--- src/rtl/basis_pkg.sv ---
// ---------------------------------------------------------------------------
// basis_pkg
// Shared definitions for the basis-function arbiter slice: default sizing,
// done-qualifier depth and the sequencer state encoding.
// ---------------------------------------------------------------------------
package basis_pkg;

    localparam int BASIS_N       = 4;    // default number of requesters
    localparam int BASIS_W       = 8;    // default operand/result width
    localparam int BASIS_TIMEOUT = 255;  // default WAIT cycle limit (8-bit)
    localparam int QUAL_LEN      = 3;    // consecutive done samples required

    typedef enum logic [1:0] {
        ST_IDLE    = 2'd0,
        ST_ISSUE   = 2'd1,
        ST_WAIT    = 2'd2,
        ST_DELIVER = 2'd3
    } state_t;

endpackage

--- src/rtl/basis_arbiter_done_qual.sv ---
// ---------------------------------------------------------------------------
// done_qual
// Qualifies a raw done line: Q is high only when the current DIN and the
// previous QUAL_LEN-1 samples taken with EN=1 since the last CLR are all high.
//
// Ports:
//   CLK  in   clock
//   RST  in   synchronous active-high reset, clears history
//   CLR  in   synchronous clear of the sample history
//   EN   in   shift DIN into the history on this edge
//   DIN  in   raw done line
//   Q    out  qualified done (combinational on DIN)
// ---------------------------------------------------------------------------
module done_qual
    import basis_pkg::*;
(
    input  logic CLK,
    input  logic RST,
    input  logic CLR,
    input  logic EN,
    input  logic DIN,
    output logic Q
);

    // Previous QUAL_LEN-1 samples; bit 0 is the most recent.
    logic [QUAL_LEN-2:0] r_hist;

    always_ff @(posedge CLK) begin
        if (RST || CLR) begin
            r_hist <= '0;
        end else if (EN) begin
            r_hist <= {r_hist[QUAL_LEN-3:0], DIN};
        end
    end

    // The live sample completes the run, so Q falls as soon as DIN drops.
    assign Q = DIN & (&r_hist);

endmodule

--- src/rtl/basis_arbiter.sv ---
// ---------------------------------------------------------------------------
// basis_arbiter
// Round-robin arbiter/sequencer sharing one basis-function unit among N
// requesters. Latches the winner's operands, pulses U_START, waits for a
// qualified done (or timeout) and returns the result with a one-cycle RD.
//
// Ports:
//   CLK, RST      clock, synchronous active-high reset
//   REQ[N]        request levels
//   A, B[N*W]     packed operands, requester i at [i*W +: W]
//   GNT[N]        one-hot grant, ISSUE through DELIVER
//   RD[N]         one-cycle result strobe to the granted requester
//   Y[W], ERR     registered result / timeout flag, held until next DELIVER
//   U_START       one-cycle start to the shared unit
//   U_A, U_B[W]   latched operands to the unit
//   U_DONE, U_Y   raw done and result from the unit
// ---------------------------------------------------------------------------
module basis_arbiter
    import basis_pkg::*;
#(
    parameter int N       = BASIS_N,
    parameter int W       = BASIS_W,
    parameter int TIMEOUT = BASIS_TIMEOUT
) (
    input  logic           CLK,
    input  logic           RST,
    input  logic [N-1:0]   REQ,
    input  logic [N*W-1:0] A,
    input  logic [N*W-1:0] B,
    output logic [N-1:0]   GNT,
    output logic [N-1:0]   RD,
    output logic [W-1:0]   Y,
    output logic           ERR,
    output logic           U_START,
    output logic [W-1:0]   U_A,
    output logic [W-1:0]   U_B,
    input  logic           U_DONE,
    input  logic [W-1:0]   U_Y
);

    localparam int          IW = (N > 1) ? $clog2(N) : 1;
    localparam int unsigned NU = N;

    state_t          r_state;
    state_t          w_next;
    logic [IW-1:0]   r_ptr;
    logic [IW-1:0]   r_idx;
    logic [IW-1:0]   w_pick;
    logic [N-1:0]    w_onehot;
    logic [7:0]      r_cnt;
    logic [W-1:0]    r_y;
    logic            r_err;
    logic [W-1:0]    r_ua;
    logic [W-1:0]    r_ub;
    logic            w_qual;
    logic            w_clr;
    logic            w_en;
    logic            w_timeout;

    // First set request at or above ptr, wrapping past N-1 back to 0.
    function automatic logic [IW-1:0] rr_pick(input logic [N-1:0]  req,
                                              input logic [IW-1:0] ptr);
        logic [IW-1:0] sel;
        logic [IW-1:0] cand;
        logic          found;
        sel   = ptr;
        found = 1'b0;
        for (int unsigned k = 0; k < NU; k++) begin
            cand = IW'((32'(ptr) + k) % NU);
            if (!found && req[cand]) begin
                sel   = cand;
                found = 1'b1;
            end
        end
        return sel;
    endfunction

    assign w_pick    = rr_pick(REQ, r_ptr);
    assign w_clr     = (r_state == ST_ISSUE);
    assign w_en      = (r_state == ST_WAIT);
    assign w_timeout = (r_cnt == 8'(TIMEOUT));

    always_comb begin
        w_onehot        = '0;
        w_onehot[r_idx] = 1'b1;
    end

    done_qual u_qual (
        .CLK (CLK),
        .RST (RST),
        .CLR (w_clr),
        .EN  (w_en),
        .DIN (U_DONE),
        .Q   (w_qual)
    );

    always_ff @(posedge CLK) begin
        if (RST) begin
            r_state <= ST_IDLE;
        end else begin
            r_state <= w_next;
        end
    end

    always_comb begin
        w_next  = r_state;
        GNT     = '0;
        RD      = '0;
        U_START = 1'b0;
        case (r_state)
            ST_IDLE: begin
                if (|REQ) w_next = ST_ISSUE;
            end
            ST_ISSUE: begin
                U_START = 1'b1;
                GNT     = w_onehot;
                w_next  = ST_WAIT;
            end
            ST_WAIT: begin
                GNT = w_onehot;
                if (w_qual || w_timeout) w_next = ST_DELIVER;
            end
            ST_DELIVER: begin
                GNT    = w_onehot;
                RD     = w_onehot;
                w_next = ST_IDLE;
            end
            default: w_next = ST_IDLE;
        endcase
    end

    always_ff @(posedge CLK) begin
        if (RST) begin
            r_ptr <= '0;
            r_idx <= '0;
            r_cnt <= '0;
            r_y   <= '0;
            r_err <= 1'b0;
            r_ua  <= '0;
            r_ub  <= '0;
        end else begin
            case (r_state)
                ST_IDLE: begin
                    if (|REQ) begin
                        r_idx <= w_pick;
                        r_ua  <= A[w_pick*W +: W];
                        r_ub  <= B[w_pick*W +: W];
                    end
                end
                ST_ISSUE: begin
                    r_cnt <= '0;
                end
                ST_WAIT: begin
                    r_cnt <= r_cnt + 8'd1;
                    // Qualified done takes priority over a same-edge timeout.
                    if (w_qual) begin
                        r_y   <= U_Y;
                        r_err <= 1'b0;
                    end else if (w_timeout) begin
                        r_y   <= '0;
                        r_err <= 1'b1;
                    end
                end
                ST_DELIVER: begin
                    r_ptr <= (r_idx == IW'(N - 1)) ? '0 : r_idx + 1'b1;
                end
                default: ;
            endcase
        end
    end

    assign Y   = r_y;
    assign ERR = r_err;
    assign U_A = r_ua;
    assign U_B = r_ub;

endmodule

--- config.mk ---
export PLATFORM = asap7
export DESIGN_NAME = basis_arbiter
export DESIGN_NICKNAME = d
export VERILOG_FILES = /design/src/rtl/basis_pkg.sv /design/src/rtl/basis_arbiter_done_qual.sv /design/src/rtl/basis_arbiter.sv
export SDC_FILE = /design/constraint.sdc
export NUM_CORES = 1
export LEC_CHECK = 0
export BUFFER_PORTS_ARGS = -buffer_cell BUFx2_ASAP7_75t_R
export CAP_MARGIN = 20
export CORE_AREA = 2 2 11.5 18.6
export CORNER = TC
export DETAILED_ROUTE_END_ITERATION = 8
export DIE_AREA = 0 0 13.5 20.6
export REMOVE_ABC_BUFFERS = 1
export SYNTH_ARGS = -nofsm -noshare
export SYNTH_HDL_FRONTEND = slang
export SYNTH_SLANG_ARGS = --single-unit
--- constraint.sdc ---
# times in ps, capacitances in fF
create_clock -name CLK -period 464 [get_ports CLK]
set_clock_uncertainty 15 [all_clocks]
set_input_delay 23.2 -clock CLK [delete_from_list [all_inputs] [get_ports CLK]]
set_output_delay 23.2 -clock CLK [all_outputs]
set_load 0.5 [all_outputs]
# Yosys cells after proc, flatten, opt, wreduce, memory -nomap -nowiden
# Index checks and enable logic that the tools add are counted.
# totals
ff_bits	41
latchBits	0
mem_bits_rw	0
mem_bits_ro	0
output_inout_bits	34
wordCells	76
mem_count	0
# classes
add_sub_neg	5
n_mul	0
n_div	0
order_cmp	6
eq_ne	7
n_shift	2
n_mux	28
n_bitwise	1
n_reduce_logical	18
# ops
op	n
variable part select 32 x 6 -> 8 bit	2
two-way mux 8 bit	2
case mux 8 bit (2 select lines)	1
less-than comparator 2 x 3 -> 1 bit, second input constant	5
two-way mux 2 bit	6
two-way mux 1 bit	11
adder 8 x 1 -> 8 bit, second input constant	1
binary-select mux 1 bit (select 2 bit)	4
equality test 8 bit, second input constant	1
two-way mux 4 bit	2
case mux 2 bit (4 select lines)	1
AND reduction 2 bit	4
equality test 2 bit, second input constant	3
adder 2 x 1 -> 2 bit, second input constant	2
adder 2 bit, second input constant	2
logical AND 1 bit	4
inequality test 2 bit, second input constant	2
nonzero test 2 bit	2
OR reduction 4 bit	1
zero test 1 bit	3
OR reduction 3 bit	1
demux 1 bit (select 2 bit)	1
equality test 2 x 1 -> 1 bit, second input constant	1
greater-or-equal comparator 2 x 1 -> 1 bit, second input constant	1
other kinds (3)	4

# Depth between registers and ports, before layout
# logic_depth
word_depth	13
depth_mapped	8

# Cells and area by module
# Synthesis repeated with hierarchy kept, for this count alone.
# hier_totals
cells_unflattened	397
hier_area_um2	43.201
# by_module_without_submodules
mod	n_inst	cells_per_inst	area_per_inst_um2	seq_area_each_um2
basis_arbiter	1	386	41.874	11.372
done_qual	1	11	1.327	0.583

# Worst setup path after synthesis
# Ideal clock, no wire load.
# synth_path
path_kind	register -> register
from	register r_cnt[0]
to	register r_state[0]
setup_ps	20.6
t_arrival_ps	253.4
t_required_ps	428.4
setup_slack_ps	175.0
path_stages_with_launch	7
n_path_buf	0
path_cell_list	DFFHQNx1 OR3x1 OR3x1 OR3x1 OA211x2 INVx1 AND4x1
# synth_between
elab_chain_cells	4
# synth_rtl
item	line	text
start, declared	basis_arbiter.sv:50	logic [7:0] r_cnt;
start signal, assigned	basis_arbiter.sv:154	r_cnt <= r_cnt + 8'd1;
equality test 8 bit	basis_arbiter.sv:81	assign w_timeout = (r_cnt == 8'(TIMEOUT));
logical OR 1 bit	basis_arbiter.sv:121	if (w_qual || w_timeout) w_next = ST_DELIVER;
inequality test 2 bit (no line)	--	
AND reduction 2 bit (no line)	--	
end signal, assigned	basis_arbiter.sv:101	r_state <= w_next;
end, declared	basis_arbiter.sv:44	state_t r_state;
# Every way passes these cells.
# A chain may end at the register's enable or synchronous reset.

# Worst setup path after layout
# layout_path
from	register r_ptr[1]
to	register r_ua[6] (netlist: U_A[6])
# layout_between
elab_chain_cells	13
# layout_rtl
item	line	text
start, declared	basis_arbiter.sv:46	logic [IW-1:0] r_ptr;
start signal, assigned	basis_arbiter.sv:165	r_ptr <= (r_idx == IW'(N - 1)) ? '0 : r_idx + 1'b1;
parallel branches: the longest is 11 deep, another holds adder 2 x 1 -> 2 bit	--	
two-way mux 2 bit *	basis_arbiter.sv:70	if (!found && req[cand]) begin
variable part select 32 x 6 -> 8 bit *	basis_arbiter.sv:146	r_ua <= A[w_pick*W +: W];
end signal, assigned	basis_arbiter.sv:146	
end, declared	basis_arbiter.sv:53	logic [W-1:0] r_ua;
# Mark *: on every way between the ends. The select of a mux whose other input is x is not followed.

==> impl_metrics.ini <==
[outcome]
outcome = complete, no violations

[sta]
period_share = 0.817
worstMarginPinSlew_ps = 190
layout_setup_ws_ps = 84.9
finalSetupTns_ps = 0
grt_setup_unrepaired = no
finalHoldViolCount = 0
clock.fmax_ghz = 2.64
whs_ps = 1.50
slew_headroom = 0.407
setup_viol = 0
slew_viol_final = 0
period_needed_ps = 379

[synthesis]
syn_inst = 414
async_reset_ff_frac = 0
ys_ff_latch = 41
synthFlopType = DFFHQNx1
synthTopCellsByArea = DFFHQNx1 (26%), NAND2x1 (9.0%), INVx1 (7.8%), OR4x1 (7.0%), AOI211x1 (6.9%)
synth_area_sq_um = 45.5
yosysSeqAreaShare = 0.263
synth.distinct_cells = 33
yosysWarnings = 1
synth_top_area_cell = DFFHQNx1
synth_top_area_frac = 0.263
synth_area_per_cell_sq_um = 0.110

[floorplan]
rows = 60
start_util = 0.299
dieArea_sq_um = 278
die_h_um = 20.6
die_w_um = 13.5
core_sq_um = 152
ios = 113

[setup_path]
reg2reg_from = r_ptr[1]$_SDFFE_PP0P_
worstPathMaxFanout = 22
reg2reg_slack_ps = 85
timing.rr.end = U_A[6]$_SDFFE_PP0P_
critical_path_arrival_ps = 412
end_kind = flop
start_kind = flop
r2r_cells = 6
critical_path_class = flop to flop
cp_data_required_time_ps = 497

[placed_design]
place_ws_ps = 87.6
gp_congestion = 0.547
placed_cell_area_sq_um = 55.3
dp_hpwl_um = 981
dpl.cell_count = 625
portBuffers = 112

[clock_tree]
ctsResizeCount = 0
cts_hold_buf = 17
htreeDepth = 2
cts_tree = done
root_buffer = BUFx4
numCtsBuffers = 5
postCtsSetupRepairBufs = 0
worstSkewPairLatency_ps = 56
cts.sinks = 41
clkTransAtPathRegs_ps = 27
clock_path_buffers = 2

[power_and_ir_drop]
total_power_mw = 0.369
leakagePower_nw = 47.5
peakVddDrop_mv = 1.46
power_density_nw_per_um2 = 6410

[hold_path]
worstHoldPathCells = 4
min-delay-start = B[22]
holdPathEnd = U_B[6]$_SDFFE_PP0P_
min_path_type = input port to flop

[global_route]
grt_use_total = 0.0543
grt_max_degree = 35
gr-total-overflow = 0
grt_pass1_wl_um = 2000
grt_pass1_vias = 4017

[detailed_routing]
drt_iter0_markers = 74
finalWirelength_um = 1260
vias = 3976
first_pass_iters = 4
wl_per_cell_um = 1.93
drc = 0
wirelength_m2_um = 415
m4_length_um = 132
via_per_inst = 6.11
route.m3.wl_um = 639
drtAntennaViolNets = 0

[cells_and_area]
fin_util = 0.378
design_area_sq_um = 57.5
fin_nets = 609
syn_to_final_growth_pct = 26.5
diodes = 0
drive_above_1_share = 0.384
fin_cells = 651

[job]
drv_cap = 0
critical path, cell delays in order, from the launching register on:
cell and delay (ps):
DFFHQNx1 70, INVx3 18, OR3x1 20, AND4x1 96
NOR2x2 90, AOI211x1 30, OR3x2 24
registers in the layout (all words and copies together), names as in the netlist:
signal         count
ERR                1
U_A                8
U_B                8
Y                  8
r_cnt              8
r_idx              2
r_ptr              2
r_state            2
u_qual.r_hist      2
how the worst max path moves through the flow:
stage | from | end | slack (ps) | cells past startpoint
4_1_cts | r_ptr[1]$_SDFFE_PP0P_ | U_B[2]$_SDFFE_PP0P_ | 87 | 6
3_5_place_dp | r_ptr[1]$_SDFFE_PP0P_ | U_B[0]$_SDFFE_PP0P_ | 88 | 6
5_1_grt | r_ptr[1]$_SDFFE_PP0P_ | U_A[5]$_SDFFE_PP0P_ | 65 | 6
6_report | r_ptr[1]$_SDFFE_PP0P_ | U_A[6]$_SDFFE_PP0P_ | 85 | 6
2_1_floorplan | r_ptr[0]$_SDFFE_PP0P_ | U_A[5]$_SDFFE_PP0P_ | 69 | 5
3_3_place_gp | r_ptr[1]$_SDFFE_PP0P_ | r_idx[1]$_SDFFE_PP0P_ | 92 | 6
cell families after synthesis:
logic type                synth area share
AOI/OAI and AO/OA                    0.239
xor gates and xnor gates            0.0106
buffers and inverters                0.133
and+or+nand+nor                      0.354
DFF                                  0.263
final cells by class:
| class | instances | area (sq um) |
|---|---|---|
| flip-flops and latches | 41 | 12.0 |
| repair buffers | 136 | 10.0 |
| multi-input cells | 263 | 27.4 |
| inverters | 83 | 3.67 |
| well taps | 120 | 3.50 |
| fillers | 817 | 94.7 |
| clock buffers | 8 | 0.948 |
placed cells by master, fill, tap and decap left out, drive strengths merged:
cell	count
AND2	5
AND3	27
AND4	2
AND5	2
AO21	21
AO22	1
AO221	1
AO32	2
AOI21	25
AOI211	18
AOI221	1
BUF	144
DFFHQN	41
INV	83
NAND2	48
NOR2	11
OA21	12
OA211	8
OR2	4
OR3	37
OR4	35
XNOR2	2
XOR2	1
synth_stat cells (5+ instances only):
cell,count
DFFHQNx1,41
OR3x1,23
INVx1,81
BUFx2,14
AOI211x1,18
OR3x2,14
AO21x1,17
AOI21x1,25
OR4x1,31
OA21x2,12
AND3x1,27
OA211x2,8
NAND2x1,47
BUFx3,9
AND2x2,5
NOR2x1,10
metal layers:
metal / vias to the layer above / part of all wire / global-route usage
M2: 2039 / 0.33 / 0.0974
M6: 0 / 0 / 0
M4: 71 / 0.10 / 0.0293
M1: 1631 / - / -
M7: - / 0 / 0
M5: 0 / 0.056 / 0.0196
M3: 235 / 0.51 / 0.117
power breakdown:
group | total, mW | switching [mW] | internal (mW)
logic | 0.156 | 0.0833 | 0.0726
clock network | 0.0725 | 0.0361 | 0.0364
registers | 0.140 | 0.0120 | 0.128
(Power assumes the default switching activity.)
